`config.mk`:
```
export PLATFORM = ihp-sg13g2
export DESIGN_NAME = lv_wdg_scan_rsp
export DESIGN_NICKNAME = d
export VERILOG_FILES = /design/src/rtl/lv_wdg_scan_rsp.sv
export SDC_FILE = /design/constraint.sdc
export NUM_CORES = 1
export LEC_CHECK = 0
export ABC_AREA = 1
export BUFFER_PORTS_ARGS = -buffer_cell sg13g2_buf_2
export CAP_MARGIN = 10
export CELL_PAD_IN_SITES_DETAIL_PLACEMENT = 0
export CELL_PAD_IN_SITES_GLOBAL_PLACEMENT = 1
export CORE_MARGIN = 20
export CORE_UTILIZATION = 43
export DETAILED_ROUTE_END_ITERATION = 10
export PLACE_DENSITY = 0.94
export SYNTH_ARGS = -nofsm -noshare
export SYNTH_HDL_FRONTEND = slang
export SYNTH_SLANG_ARGS = --single-unit
```
`constraint.sdc`:
```
create_clock -name i_clk -period 1.2 [get_ports i_clk]
set_input_delay 0.12 -clock i_clk [delete_from_list [all_inputs] [get_ports i_clk]]
set_output_delay 0.12 -clock i_clk [all_outputs]
set_load 0.1 [all_outputs]
```
`src/rtl/lv_wdg_scan_rsp.sv`:
```
// Register-bank responder for the LV watchdog scan: arbitrates against SPI, reads the bank, returns
// data plus CRC8. Optional macro LV_WDG_SCAN_CRC_INJ_EN adds a CRC bit-0 error injection input.
module lv_wdg_scan_rsp #(
   parameter int unsigned REG_AW    = 7,
   parameter int unsigned REG_DW    = 8,
   parameter int unsigned REG_CRC_W = 8,
   parameter int unsigned RD_LAT    = 1,
   parameter int unsigned WAIT_MAX  = 16
) (
   input  logic                 i_clk,
   input  logic                 i_rst,
   input  logic                 i_wdg_scan_reg_rd_req,
   input  logic [REG_AW-1:0]    i_wdg_scan_reg_addr,
   output logic                 o_reg_wdg_scan_ack,
   output logic [REG_DW-1:0]    o_reg_wdg_scan_data,
   output logic [REG_CRC_W-1:0] o_reg_wdg_scan_crc,
   input  logic                 i_spi_reg_busy,
   output logic                 o_rb_rd_en,
   output logic [REG_AW-1:0]    o_rb_rd_addr,
   input  logic [REG_DW-1:0]    i_rb_rd_data,
`ifdef LV_WDG_SCAN_CRC_INJ_EN
   input  logic                 i_scan_crc_inj,
`endif
   output logic                 o_scan_bus_starve
);

   localparam int unsigned MSG_W  = 1 + REG_AW + REG_DW;
   localparam int unsigned LAT_W  = $clog2(RD_LAT + 1);
   localparam int unsigned WAIT_W = $clog2(WAIT_MAX);

   localparam logic [LAT_W-1:0]     LatLast = LAT_W'(RD_LAT);
   localparam logic [WAIT_W-1:0]    WaitTop = WAIT_W'(WAIT_MAX - 1);
   localparam logic [WAIT_W-1:0]    WaitPre = WAIT_W'(WAIT_MAX - 2);
   localparam logic [REG_CRC_W-1:0] CrcPoly = REG_CRC_W'(8'h07);

   typedef enum logic [2:0] {
      StIdle,
      StWaitBus,
      StRead,
      StResp,
      StHold
   } state_e;

   state_e                 state_q, state_d;
   logic [LAT_W-1:0]       lat_cnt_q, lat_cnt_d;
   logic [WAIT_W-1:0]      wait_cnt_q, wait_cnt_d;
   logic                   abort_q, abort_d;
   logic [REG_AW-1:0]      addr_q, addr_d;
   logic                   rd_en_q, rd_en_d;
   logic                   ack_q, ack_d;
   logic [REG_DW-1:0]      data_q, data_d;
   logic [REG_CRC_W-1:0]   crc_q, crc_d;
   logic                   starve_q, starve_d;
   logic                   crc_inj;

`ifdef LV_WDG_SCAN_CRC_INJ_EN
   assign crc_inj = i_scan_crc_inj;
`else
   assign crc_inj = 1'b0;
`endif

   // MSB-first CRC8, poly x^8+x^2+x+1, zero init, over the {1, addr, data} message.
   function automatic logic [REG_CRC_W-1:0] crc16to8_parallel(input logic [MSG_W-1:0] msg);
      logic [REG_CRC_W-1:0] crc;
      crc = '0;
      for (int i = MSG_W - 1; i >= 0; i--) begin
         if (crc[REG_CRC_W-1] ^ msg[i]) begin
            crc = (crc << 1) ^ CrcPoly;
         end else begin
            crc = crc << 1;
         end
      end
      return crc;
   endfunction

   always_comb begin
      state_d    = state_q;
      lat_cnt_d  = lat_cnt_q;
      wait_cnt_d = wait_cnt_q;
      abort_d    = abort_q;
      addr_d     = addr_q;
      data_d     = data_q;
      crc_d      = crc_q;
      rd_en_d    = 1'b0;
      ack_d      = 1'b0;
      starve_d   = 1'b0;

      unique case (state_q)
         StIdle: begin
            if (i_wdg_scan_reg_rd_req) begin
               if (!i_spi_reg_busy) begin
                  state_d   = StRead;
                  addr_d    = i_wdg_scan_reg_addr;
                  rd_en_d   = 1'b1;
                  lat_cnt_d = '0;
                  abort_d   = 1'b0;
               end else begin
                  state_d    = StWaitBus;
                  wait_cnt_d = '0;
               end
            end
         end

         StWaitBus: begin
            if (!i_wdg_scan_reg_rd_req) begin
               state_d    = StIdle;
               wait_cnt_d = '0;
            end else if (!i_spi_reg_busy) begin
               state_d    = StRead;
               addr_d     = i_wdg_scan_reg_addr;
               rd_en_d    = 1'b1;
               lat_cnt_d  = '0;
               abort_d    = 1'b0;
               wait_cnt_d = '0;
            end else if (wait_cnt_q != WaitTop) begin
               // Pulse lands in the cycle the counter reaches its top value; it then saturates.
               wait_cnt_d = wait_cnt_q + WAIT_W'(1);
               starve_d   = (wait_cnt_q == WaitPre);
            end
         end

         StRead: begin
            // Bank port stays with the scan until the read completes, even if SPI asserts busy.
            if (!i_wdg_scan_reg_rd_req) begin
               abort_d = 1'b1;
            end
            if (lat_cnt_q == LatLast) begin
               lat_cnt_d = '0;
               if (abort_q || !i_wdg_scan_reg_rd_req) begin
                  state_d = StIdle;
               end else begin
                  state_d = StResp;
                  ack_d   = 1'b1;
                  data_d  = i_rb_rd_data;
                  // Injection is sampled on the edge that enters StResp so the CRC stays registered.
                  crc_d   = crc16to8_parallel({1'b1, addr_q, i_rb_rd_data})
                            ^ {{(REG_CRC_W-1){1'b0}}, crc_inj};
               end
            end else begin
               lat_cnt_d = lat_cnt_q + LAT_W'(1);
            end
         end

         StResp: begin
            state_d = i_wdg_scan_reg_rd_req ? StHold : StIdle;
         end

         StHold: begin
            if (!i_wdg_scan_reg_rd_req) begin
               state_d = StIdle;
            end
         end

         default: begin
            state_d = StIdle;
         end
      endcase
   end

   always_ff @(posedge i_clk) begin
      if (i_rst) begin
         state_q    <= StIdle;
         lat_cnt_q  <= '0;
         wait_cnt_q <= '0;
         abort_q    <= 1'b0;
         addr_q     <= '0;
         rd_en_q    <= 1'b0;
         ack_q      <= 1'b0;
         data_q     <= '0;
         crc_q      <= '0;
         starve_q   <= 1'b0;
      end else begin
         state_q    <= state_d;
         lat_cnt_q  <= lat_cnt_d;
         wait_cnt_q <= wait_cnt_d;
         abort_q    <= abort_d;
         addr_q     <= addr_d;
         rd_en_q    <= rd_en_d;
         ack_q      <= ack_d;
         data_q     <= data_d;
         crc_q      <= crc_d;
         starve_q   <= starve_d;
      end
   end

   assign o_reg_wdg_scan_ack  = ack_q;
   assign o_reg_wdg_scan_data = data_q;
   assign o_reg_wdg_scan_crc  = crc_q;
   assign o_rb_rd_en          = rd_en_q;
   assign o_rb_rd_addr        = addr_q;
   assign o_scan_bus_starve   = starve_q;

endmodule

```
; Word-level counts from Yosys, hierarchy flattened
; Index checks and enable logic that the tools add are counted.
[word_totals]
register_bits = 35
output_inout_bits = 26
elab_cells = 158
in_bits = 19
mem_bits_ro = 0
ramBits = 0
latchBits = 0
mem_count = 0
[op_classes]
shift = 0
reduce_logical = 15
eq_ne = 15
n_bitwise = 36
order_cmp = 0
mux = 80
add_sub_neg = 2
n_mul = 0
div_mod_pow = 0
[op_table]
columns = operator, count
row1 = 8-bit 2-to-1 mux, 42
row2 = 3-bit 2-to-1 mux, 21
row3 = 3-bit NOT, 14
row4 = 4-bit 2-to-1 mux, 5
row5 = 3-bit one-hot mux with 5 select lines, 1
row6 = 1-bit XOR, 14
row7 = 2-bit inequality test (second input constant), 6
row8 = 4-bit AND reduction, 3
row9 = 3-bit AND reduction, 3
row10 = 4-bit inequality test (second input constant), 2
row11 = 1-bit NOT, 8
row12 = 4-bit one-hot mux with 2 select lines, 1
row13 = 3-bit by 2-bit equality test with 1-bit output (second input constant), 2
row14 = 1-bit 2-to-1 mux, 6
row15 = 3-bit OR reduction, 2
row16 = 5-bit OR reduction, 1
row17 = 4-bit by 1-bit adder with 4-bit output (second input constant), 1
row18 = 4-bit equality test (second input constant), 1
row19 = 2-bit 2-to-1 mux, 2
row20 = 1-bit one-hot mux with 2 select lines, 2
row21 = 2-bit nonzero test, 2
row22 = 3-bit by 1-bit equality test with 1-bit output (second input constant), 1
row23 = 3-bit equality test (second input constant), 1
row24 = 3-bit logical NOT, 1
row25 = 6 further kinds, 6

; Longest topological paths before layout
; Gate-level depths: netlist of run 1.
[depth]
word_depth = 72
ltp_mapped = 11
ltp_nobuf = 11

; Least setup slack after synthesis of run 1
; OpenSTA, ideal clock, no wires.
[synth_path]
path_type = register to register
startpoint = register addr_q[6] (netlist: o_rb_rd_addr[6])
endpoint = register crc_q[2] (netlist: o_reg_wdg_scan_crc[2])
setup_slack_ps = -233
n_path_buf = 0
path_stages_with_launch = 9
synth_period_minus_slack_ps = 1433
arrival_ps = 1315
setup_ps = 118
required_time_ps = 1082
path_cell_list = dfrbpq_1 > xnor2_1 > xnor2_1 > nand2_1 > nand2_2 > nand2_1 > nand3_1 > nor2b_1 > nor2b_2
[synth_via]
elab_chain_len = 51
word_cells_on_any_way = 63
classes_between = 51 x mux / 12 x bitwise
[synth_rtl]
columns = item, line_no
row1 = "start, declared", 48  ; logic [REG_AW-1:0] addr_q, addr_d;
row2 = "start signal, assigned", 177  ; addr_q <= addr_d;
row3 = 3-bit 2-to-1 mux (*), 67  ; if (crc[REG_CRC_W-1] ^ msg[i]) begin
row4 = 8-bit 2-to-1 mux (*), 129  ; if (abort_q || !i_wdg_scan_reg_rd_req) begin
row5 = 8-bit 2-to-1 mux (*), 127  ; if (lat_cnt_q == LatLast) begin
row6 = 8-bit 2-to-1 mux (*), 88  ; unique case (state_q)
row7 = 8-bit 2-to-1 mux (*), 129
row8 = 8-bit 2-to-1 mux (*), 127
row9 = 8-bit 2-to-1 mux (*), 88
row10 = 8-bit 2-to-1 mux (*), 129
row11 = [... 35 more ...], --
row12 = 8-bit 2-to-1 mux (*), 88
row13 = 3-bit NOT (no line) (tied with other cells), --
row14 = 3-bit 2-to-1 mux / 8-bit 2-to-1 mux (equally long branches), "67, 88"
row15 = 8-bit 2-to-1 mux (*), 129
row16 = 8-bit 2-to-1 mux (*), 127
row17 = 8-bit 2-to-1 mux (*), 88
row18 = 3-bit NOT (no line) / 1-bit XOR (equally long branches), --
row19 = 3-bit 2-to-1 mux (*), 67
row20 = "end signal, assigned", 181  ; crc_q <= crc_d;
row21 = "end, declared", 52  ; logic [REG_CRC_W-1:0] crc_q, crc_d;
; Every way passes the cells marked *; elsewhere a longest branch is shown, timed or not. The select of a mux whose other input is x is not followed.
; A chain may end at the register's enable or synchronous reset.

; Worst setup path in the final report of run 1
[layout_path]
startpoint = register addr_q[4] (netlist: o_rb_rd_addr[4])
endpoint = register crc_q[2] (netlist: o_reg_wdg_scan_crc[2])
[layout_via]
elab_chain_len = 42
[layout_rtl]
columns = item, line_no
row1 = 1-bit XOR, 67
row2 = 3-bit 2-to-1 mux, 67
row3 = 8-bit 2-to-1 mux, 129
row4 = 8-bit 2-to-1 mux, 127
row5 = 8-bit 2-to-1 mux, 88
row6 = 8-bit 2-to-1 mux, 129
row7 = 8-bit 2-to-1 mux, 127
row8 = 8-bit 2-to-1 mux, 88
row9 = [... 26 more ...], --
row10 = 8-bit 2-to-1 mux, 129
row11 = 8-bit 2-to-1 mux, 127
row12 = 8-bit 2-to-1 mux, 88
row13 = 8-bit 2-to-1 mux, 129
row14 = 8-bit 2-to-1 mux, 127
row15 = 8-bit 2-to-1 mux, 88
row16 = 1-bit XOR, 67
row17 = 3-bit 2-to-1 mux, 67
; Every way passes these cells. The select of a mux whose other input is x is not followed.

==> results.md, run 1 <==
Critical path:
- Of all nets on the critical path, the largest fanout is 6.
- The slowest stage of the critical path is the dfrbpq_2 cell.
- Counting cells, the worst reg-to-reg path comes to 9.
- The worst setup path is captured at a flip-flop.
- The critical path starts at o_rb_rd_addr[4]$_SDFFE_PP0P_.
- In this design, the critical path's most frequently occurring cell is nand2_1.
- The data required time at the worst endpoint is approximately 1.3 ns.
- The worst register-to-register path begins at o_rb_rd_addr[4]$_SDFFE_PP0P_.
- The startpoint type of the worst setup path is a flip-flop.
- Data arrives at the worst endpoint at ~1.2 ns.
- The category of the most critical setup path is reg -> reg.
- The signal on the critical path passes through xnor2_1 -> nand2_1 -> nand2_1 -> nand2_1 -> nand2_1 -> nand2_1 -> nand3_1 -> nor2b_1 -> nor2b_2.
- In this run the critical register-to-register path is captured at o_reg_wdg_scan_crc[2]$_SDFFE_PP0P_.
- The cell family contributing the most delay on the critical path is simple AND/OR/NAND/NOR gates.
- The register-to-register setup slack is between 0.08 and 0.09 ns.
- The largest stage delay on the critical path is 0.23 ns.
- The buffer and inverter count on the worst path is 0.

Power:
- The analysis attributes to cell leakage a power of roughly 230 nW.
- The power density over the cells is between 700 and 800 nW/µm².
- The sum of internal, switching and leakage power is 3.40 mW.
- VDD sags by at most ~11 mV.

Timing:
- The relative slew slack is 0.909.
- The fraction of the cycle the final worst path needs is 0.925.
- The maximum operating frequency is 901 MHz.
- After layout, the minimum clock period comes to 1.11 ns.
- Final hold analysis gives a worst-case slack of 0.0536 ns.
- For the pin with the worst max-slew slack, the measured transition is between 0.2 and 0.25 ns.
- The setup skew after layout is about 0.0056 ns.
- The max-fanout violation count is 0.
- The final-report hold violation count is 0.
- The final-report max-slew violation count was 0.
- The final-report setup violation count is 0.

Finish:
- The signed area change from the synthesized netlist to the final layout is 26.5%.
- The repair_antennas step left the layout with diodes totalling 0.
- The design area is around 4500 µm².
- In the final layout, the share of cells above drive strength 1 is 0.231.
- The final net count is 360.
- The multi-input gate area in the final layout is 1630 µm².
- The register area is between 1500 and 2000 µm².
- After the flow finishes, the layout carries non-filler instances totaling about 350.
- Measured on the finished design, the core utilization comes to 0.574.
- Fill cells in the final layout number 457.

Synthesis:
- In the synthesized netlist, the number of instances is about 240.
- The portion of netlist area occupied by mux cells is 0.
- In the synthesized netlist the dominant register cell turns out to be dfrbpq_1.
- The register bit count reported by yosys is 35.
- The share of synthesized area in the top cell type comes to 0.479.
- Of the synthesized area, sequential elements account for 0.479.
- The count of synthesis-stage warnings from yosys is 1.
- Of the total synthesized cell area, the portion taken by XOR and XNOR cells is 0.118.
- Of the total synthesized cell area, the portion taken by AND, OR, NAND and NOR gates is 0.197.
- The synthesized-area fraction occupied by ao, oa, aoi and oai cells came to 0.140.
- The mapped cell area is between 3000 and 4000 µm².
- The average instance area after synthesis is 15.0 µm².
- The count of different cell masters after synthesis is 28.
- In the post-synthesis netlist, the biggest area contributors are dfrbpq_1 48%, xnor2_1 10%, nand2_1 7.7%.
- The library cell with the largest summed area after synthesis is dfrbpq_1.
- By area, the combinational part of the netlist is dominated by simple AND/OR/NAND/NOR gates.

Hold path:
- The startpoint identified for the worst hold timing path is i_wdg_scan_reg_addr[2].
- The worst hold-check path type is in -> reg.
- The worst hold path terminates at o_rb_rd_addr[2]$_SDFFE_PP0P_.
- Counting instances, the worst hold path has a depth of 3.

GRT:
- The number of global-route vias before repair was between 1500 and 2000.
- The total grt overflow is 0.
- The pin count of the biggest net entering global routing is 9.
- The wire length of the first global-routing pass is roughly 10000 µm.
- Across every metal layer, demand over resource in global routing totals 0.0530.
- The number of antenna violations at the first check in global routing is 0.

Die:
- The initial core utilization is 0.454.
- The overall die width is around 130 µm.
- The placeable core region is ~7900 µm².
- The number of tap instances is 0.
- Measured along the y axis, the die boundary spans 131 µm.
- The number of I/O pins is 45.
- The initialized floorplan defines 23 standard-cell rows.
- The die outline area is ~17000 µm².

Drt:
- Summed over all nets, wire length on Metal3 after detailed routing comes to 3000 µm.
- The number of DRC violations after detailed-routing iteration 0 is 59.
- After detailed routing, the number of remaining DRC violations is 0.
- The total wirelength of the detailed-routed design is around 6400 µm.
- The average routed wire per standard cell is about 19 µm.
- For this run, the detailed router's first-pass iteration total came to 4.
- The detail route stage leaves a number of antenna-violating nets equal to 0.
- The wire length on Metal2 is about 3300 µm.
- The number of vias per cell is 4.91.
- Summed over all nets, wire length on Metal4 after detailed routing comes to roughly 120 µm.
- The number of vias after detailed routing is 1698.

Clocking:
- CTS saw 35 sinks.
- The library cell used as clock root buffer is buf_4.
- No sink is reached through more buffers than the 2 on the longest clock path.
- The clock tree synthesis step divided the H-tree into 3 levels.
- In this run, post-CTS hold repair placed 0 buffers.
- The number of buffers added by the clock tree synthesis step is 9.
- The CTS tree is done.
- The clock slew seen by the registers of the worst setup and hold paths is ~0.04 ns.
- The clock latency reported for the late side of the worst-skew pair is ~0.23 ns.

Job:
- Across the run, the number of max-cap violations was 0.

Placement:
- The global placer's final weighted congestion is 0.511.
- The detailed-placement wirelength estimate is between 5000 and 6000 µm.
- The count of buffers from port buffering is 44.
- Counting tap cells, the placed design contains a total of around 330 instances.
- The post-place instance area is roughly 4300 µm².

Outcome:
- The run finished with clean final reports.
==> placed cells by master, fill, tap and decap left out <==
cell      Yosys  routed
a22oi_1       5       5
nor4_1        1       1
nor2b_2       1       1
buf_8         1       1
nand4_1       1       1
a21oi_1      28      28
inv_4         1       1
tiehi         1      35
inv_1        26      31
nor2_1       17      17
xnor2_1      25      25
inv_2         2       2
nor2_2        2       2
nor2b_1       2       2
buf_2         1      47
o21ai_1      20      20
nand3_1      11      11
nor3_2        1       1
xor2_1        4       4
buf_4         0      11
a21o_1        1       1
dfrbpq_1     35      28
dfrbpq_2      0       7
nor3_1        3       3
nand2b_2      1       1
nand2_1      38      37
nand2_2       5       6
and2_1        1       1
buf_1         4      15
nand2b_1      1       1
==> cell usage after synthesis, types with 2 or more instances <==
library cell / instances
nor3_1: 3
nor2_2: 2
nor2_1: 17
nand2_2: 5
nor2b_1: 2
inv_2: 2
xnor2_1: 25
a21oi_1: 28
buf_1: 4
xor2_1: 4
nand2_1: 38
nand3_1: 11
inv_1: 26
a22oi_1: 5
dfrbpq_1: 35
o21ai_1: 20
==> where the power goes <==
group	switching (mW)	internal (mW)	total [mW]
registers	0.0665	1.74	1.80
clock network	0.284	0.306	0.590
logic	0.638	0.363	1.00
==> cell families (layout without fill, tap and decap cells) <==
| group | count (synthesis) | after routing |
|---|---|---|
| flip-flops | 35 | 35 |
| other | 1 | 35 |
| AO/OA/AOI/OAI | 54 | 54 |
| buffers and inverters | 35 | 108 |
| XOR/XNOR | 29 | 29 |
| AND/OR/NAND/NOR | 85 | 85 |
==> tightest hold or removal path, stage by stage <==
cell and delay [ns]:
buf_2 0.06, inv_1 0.03, a21oi_1 0.05
==> worst max path at each step <==
stage / slack (ns) / endpoint / cells after the start
2_1_floorplan: -0.01 / o_reg_wdg_scan_crc[2]$_SDFFE_PP0P_ / 8
3_3_place_gp: 0.11 / o_reg_wdg_scan_data[4]$_SDFFE_PP0P_ / 7
3_5_place_dp: 0.07 / o_reg_wdg_scan_data[4]$_SDFFE_PP0P_ / 7
4_1_cts: 0.05 / o_reg_wdg_scan_data[4]$_SDFFE_PP0P_ / 7
5_1_grt: -0.004 / o_reg_wdg_scan_crc[3]$_SDFFE_PP0P_ / 9
6_report: 0.09 / o_reg_wdg_scan_crc[2]$_SDFFE_PP0P_ / 9
==> sequential cells by signal, indices dropped and copies added, names as in the netlist <==
register	flops
o_reg_wdg_scan_ack	1
lat_cnt_q	1
wait_cnt_q	4
o_rb_rd_addr	7
o_scan_bus_starve	1
abort_q	1
o_reg_wdg_scan_data	8
o_rb_rd_en	1
state_q	3
o_reg_wdg_scan_crc	8
==> stage by stage <==
step	setup slack [ns]	TNS, ns
2_1_floorplan	-0.0115	-0.0266
3_3_place_gp	0.110	0
3_5_place_dp	0.0709	0
4_1_cts	0.0497	0
5_1_grt	-0.00432	-0.00451
6_report	0.0896	0
==> timing repair <==
| action | CTS | global route |
|---|---|---|
| endpoints found under the setup margin | 0 | 13 |
| endpoints found under the hold margin | 0 | 0 |
| resized for setup | 0 | 2 |
| setup buffers | 0 | 5 |
==> layer usage <==
| layer | part of all wire | track usage | vias to the layer above |
|---|---|---|---|
| Metal5 | 0 | 0 | - |
| Metal4 | 0.018 | 0 | 0 |
| Metal3 | 0.47 | 0.0876 | 25 |
| Metal2 | 0.52 | 0.130 | 699 |
| Metal1 | - | - | 974 |
==> area by class of cell <==
cell class / instances / share of cell area
inverters: 29 / 0.0369
clock inverters: 5 / 0.00601
flip-flops and latches: 35 / 0.382
clock buffers: 11 / 0.0321
tie cells: 35 / 0.0561
repair buffers: 63 / 0.127
multi-input cells: 168 / 0.360
Note: power is estimated with default switching activity, not from simulation.
==> run 2, diff against run 1 <==
--- a/config.mk
+++ b/config.mk
@@ -5,7 +5,6 @@
 export SDC_FILE = /design/constraint.sdc
 export NUM_CORES = 1
 export LEC_CHECK = 0
-export ABC_AREA = 1
 export BUFFER_PORTS_ARGS = -buffer_cell sg13g2_buf_2
 export CAP_MARGIN = 10
 export CELL_PAD_IN_SITES_DETAIL_PLACEMENT = 0
@@ -13,7 +12,7 @@
 export CORE_MARGIN = 20
 export CORE_UTILIZATION = 43
 export DETAILED_ROUTE_END_ITERATION = 10
-export PLACE_DENSITY = 0.94
+export PLACE_DENSITY = 0.93
 export SYNTH_ARGS = -nofsm -noshare
 export SYNTH_HDL_FRONTEND = slang
 export SYNTH_SLANG_ARGS = --single-unit
==> run 2 against run 1 <==
  * Flip-flop and latch count is the same
  * Total power shrank 22%
  * Combinational power shrank 60%
  * Largest power group unchanged
  * Count of clock-buffer cells in the layout shrank 1
  * Non-clock buffer count grew 2
  * Register-to-register slack is essentially flat
  * Utilization shrank 1.9 points
  * Sequential share of layout area grew 1.7 points
  * Maximum frequency shrank 0.45%
  * Synthesized cell count shrank 11%
  * Sequential power shrank 8%
  * Critical endpoint unchanged
  * First-iteration DRC count shrank 34%
==> results.md, run 2 <==
Drt:
- The total wirelength of the detailed-routed design is around 6300 µm.
- The detailed-routing iteration count for the pre-antenna-repair pass is 4.
- Dividing the detail-routed via count by the number of cells gives approximately 5.
- The detailed router finished its first iteration with 39 violations.
- After detailed routing, the average wire length per cell comes to 20.0 µm.
- For this block, the via count after detailed routing is around 1600.
- The number of DRC violations after detailed routing is 0.
- The post-detailed-route count of antenna-violating nets is 0.

Synthesis:
- The proportion of synthesized chip area in sequential cells is 0.491.
- Dividing the synthesized area by the synthesized cell count gives 16.4 µm².
- Of the post-synthesis cell area, the dominant cell type holds 0.491.
- The library cell with the highest instance count after synthesis is nand2_1.
- Sorting the synthesized cells by area gives the leading types as dfrbpq_1 49%, xnor2_1 11%, nand2_1 7.5%.
- Counting flops and latches in the post-synthesis netlist gives 35.
- In the synthesized netlist, the cells that appear most often are 36 x nand2_1, 35 x dfrbpq_1, 27 x xnor2_1.
- The synthesized design spends more area on one cell type than any other, namely dfrbpq_1.
- For this run, the number of Yosys warnings is 1.
- The count of different cell masters after synthesis is 28.
- The dominant synthesized flop cell is dfrbpq_1.
- Summing every instance area after synthesis gives about 3500 µm².
- The post-synthesis cell count is ~210.

Power:
- The power density over the cells is between 600 and 700 nW/µm².
- The share of total power dissipated in combinational logic is 0.154.
- The sum of internal, switching and leakage power is 2.63 mW.
- The internal power of the cells totals ~2.1 mW.
- The maximum resistive drop on vdd is about 5.2 mV.
- The sequential group share of total power is 0.627.
- The analysis attributes to cell leakage a power of around 230 nW.
- The switching power is around 0.54 mW.
- The part of the power in the clock network is 0.219.
- The switching share of power is 0.207.

Job:
- The tool flagged a number of max-cap violations equal to 0.

Die:
- Row generation in the floorplan step produced 23 rows.
- For this configuration, the core starts out at a cell density of 0.448.
- The number of tap instances is 0.
- The overall die width is roughly 130 µm.
- The y dimension of the die is 130 µm.
- For this design the top-level I/O count stands at 45.
- The region available for standard cell placement spans between 7000 and 8000 µm².
- The die covers approximately 17000 µm².

Clocking:
- The largest buffer count on any clock path is 2.
- The library cell used as clock root buffer is buf_4.
- The tree built by TritonCTS fans out to 35 sinks.
- The CTS tree is done.
- The clock tree synthesis step divided the H-tree into 3 levels.
- Once the clock tree was built, the resizer swapped 0 gates to a different size.
- After clock tree synthesis, the clock-pin slew on the worst setup and hold paths is about 0.040 ns.
- In this run, CTS created clock tree buffers numbering 9.
- The cts-stage hold buffer count is 0.
- The clock latency reported for the late side of the worst-skew pair is 0.23 ns.

Critical path:
- The category of the most critical setup path is reg -> reg.
- STA classifies the critical path endpoint as a flip-flop.
- The origin of the critical flop-to-flop path is o_rb_rd_addr[0]$_SDFFE_PP0P_.
- The highest fanout seen on the critical path is 4.
- The data required time at the worst endpoint is about 1.3 ns.
- In this run the worst setup path begins at o_rb_rd_addr[0]$_SDFFE_PP0P_.
- STA classifies the critical path startpoint as a flip-flop.
- At the worst endpoint, the arrival time is 1.22 ns.

GRT:
- For this run, the total global-route usage over all layers was measured as 0.0557.
- Entering global routing, the biggest net connects 9 pins.
- The wire length of the first global-routing pass is 10400 µm.
- The total grt overflow is 0.
- The number of global-route vias before repair is 1729.
- The number of antenna violations at the first check in global routing is 0.

Timing:
- The relative slew slack is 0.850.
- Setup violations remaining at the end of the flow were counted as 0.
- The worst-margin pin slew is between 0.3 and 0.4 ns.
- For the finished layout, the period the worst path requires is approximately 1.1 ns.
- The final-report hold violation count is 0.
- The final-report max-slew violation count is 0.
- Based on the critical path, the design can be clocked at up to ~900 MHz.
- The tightest hold path in the finished design has a slack of ~0.065 ns.
- Setup repair after global routing left no endpoint under its margin.
- The fraction of the cycle the final worst path needs is 0.930.
- The max-fanout violation count came to 0.
- Across the routed clock network, the largest skew measured is about 0.0067 ns.

Finish:
- In the final layout, the share of cells above drive strength 1 is 0.206.
- The final net count is 330.
- Once layout is complete, the cells apart from fillers number around 320.
- The number of antenna diodes is 0.
- The signed area change from the synthesized netlist to the final layout is 24.1%.
- The fill cell instance count of the final layout is ~460.
- The most common cell after layout, fill and taps aside is buf_2.
- The top cell types in the final layout, fill and taps aside, are 47 x buf_2, 36 x nand2_1, 35 x tiehi.

Placement:
- Input and output buffers added on the ports amount to 44.
- The HPWL after detailed placement is a little over 5000 µm.
- The instance count after placement with tap cells included is between 200 and 300.
- Routability-driven placement finished with a final weighted congestion of 0.518.

Outcome:
- The flow ran to the end, and the final reports show no timing, DRC or antenna violations.

Hold path:
- The worst hold-check path type is in -> reg.
- The startpoint of the most critical hold path is i_wdg_scan_reg_addr[2].
## run 2: cell count changes after synthesis, sizes merged, moves of 3 or more
cell | before | now
nor3 | 4 | 13
nand3b | 0 | 3
a22oi | 5 | 2
a21oi | 28 | 24
mux2 | 0 | 3
inv | 29 | 5
nand3 | 11 | 3
o21ai | 20 | 6
nand2 | 43 | 36
buf | 6 | 12
## run 2: area by class of cell
type / count / area [µm²] / area share
flip-flops and latches: 35 / 1730 / 0.398
clock inverters: 5 / 27.2 / 0.00628
inverters: 5 / 27.2 / 0.00628
multi-input cells: 160 / 1600 / 0.370
repair buffers: 65 / 557 / 0.129
tie cells: 35 / 254 / 0.0586
clock buffers: 10 / 138 / 0.0318
## run 2: cells by family (layout without fill, tap and decap cells)
| group | count (synthesis) | count (layout) | synth area share |
|---|---|---|---|
| mux | 3 | 3 | 0.0156 |
| buf+inv | 17 | 85 | 0.0478 |
| simple gates | 92 | 92 | 0.223 |
| flops | 35 | 35 | 0.491 |
| xor+xnor | 32 | 32 | 0.133 |
| other cells | 1 | 35 | 0.00208 |
| compound gates | 33 | 33 | 0.0878 |
## run 2: power groups by stage
stage	Combinational [mW]	Clock, mW	Sequential [mW]
finish	0.405	0.576	1.65
CTS	0.402	0.594	1.65
global placement	0.397	0	1.67
global route	0.447	0.639	1.65
detailed placement	0.400	0	1.67
floorplan	0.257	0	1.73
## run 2: timing repair
item                       CTS  global route
hold endpoints to repair     0             0
setup endpoints to repair    0             4
setup buffers                0             4
## run 2: final timing paths
| path | to | slack [ns] | depth (start not counted) |
|---|---|---|---|
| worst max register to register | o_reg_wdg_scan_crc[2]$_SDFFE_PP0P_ | 0.08 | 6 |
| worst min register to register | o_reg_wdg_scan_data[2]$_SDFFE_PP0P_ | 0.30 | 2 |
| worst max-delay path | o_reg_wdg_scan_crc[2]$_SDFFE_PP0P_ | 0.08 | 6 |
| worst min-delay path | o_rb_rd_addr[2]$_SDFFE_PP0P_ | 0.07 | 3 |
## run 2: through the flow
step | area (µm²) | util | setup WS [ns] | setup TNS (ns)
finish | 4330 | 0.555 | 0.0845 | 0
global route | 4330 | 0.555 | 0.00311 | 0
CTS | 4300 | 0.551 | 0.0522 | 0
detailed placement | 4140 | 0.530 | 0.0646 | 0
global placement | 4140 | 0.530 | 0.0966 | 0
floorplan | 3750 | - | -0.0659 | -0.0659
## run 2: critical path, cell delays in order (launching register included)
cell      delay (ns)
dfrbpq_2        0.22
xnor2_1         0.16
xnor2_1         0.19
xnor2_1         0.14
and3_1          0.14
mux2_1          0.09
nand2b_1        0.06
## run 2: layer usage
| metal | up-vias | track usage | wire length (µm) |
|---|---|---|---|
| Metal1 | 892 | - | - |
| Metal5 | - | 0 | 0 |
| Metal2 | 687 | 0.147 | 3570 |
| Metal4 | 0 | 0 | 69 |
| Metal3 | 18 | 0.0839 | 2640 |
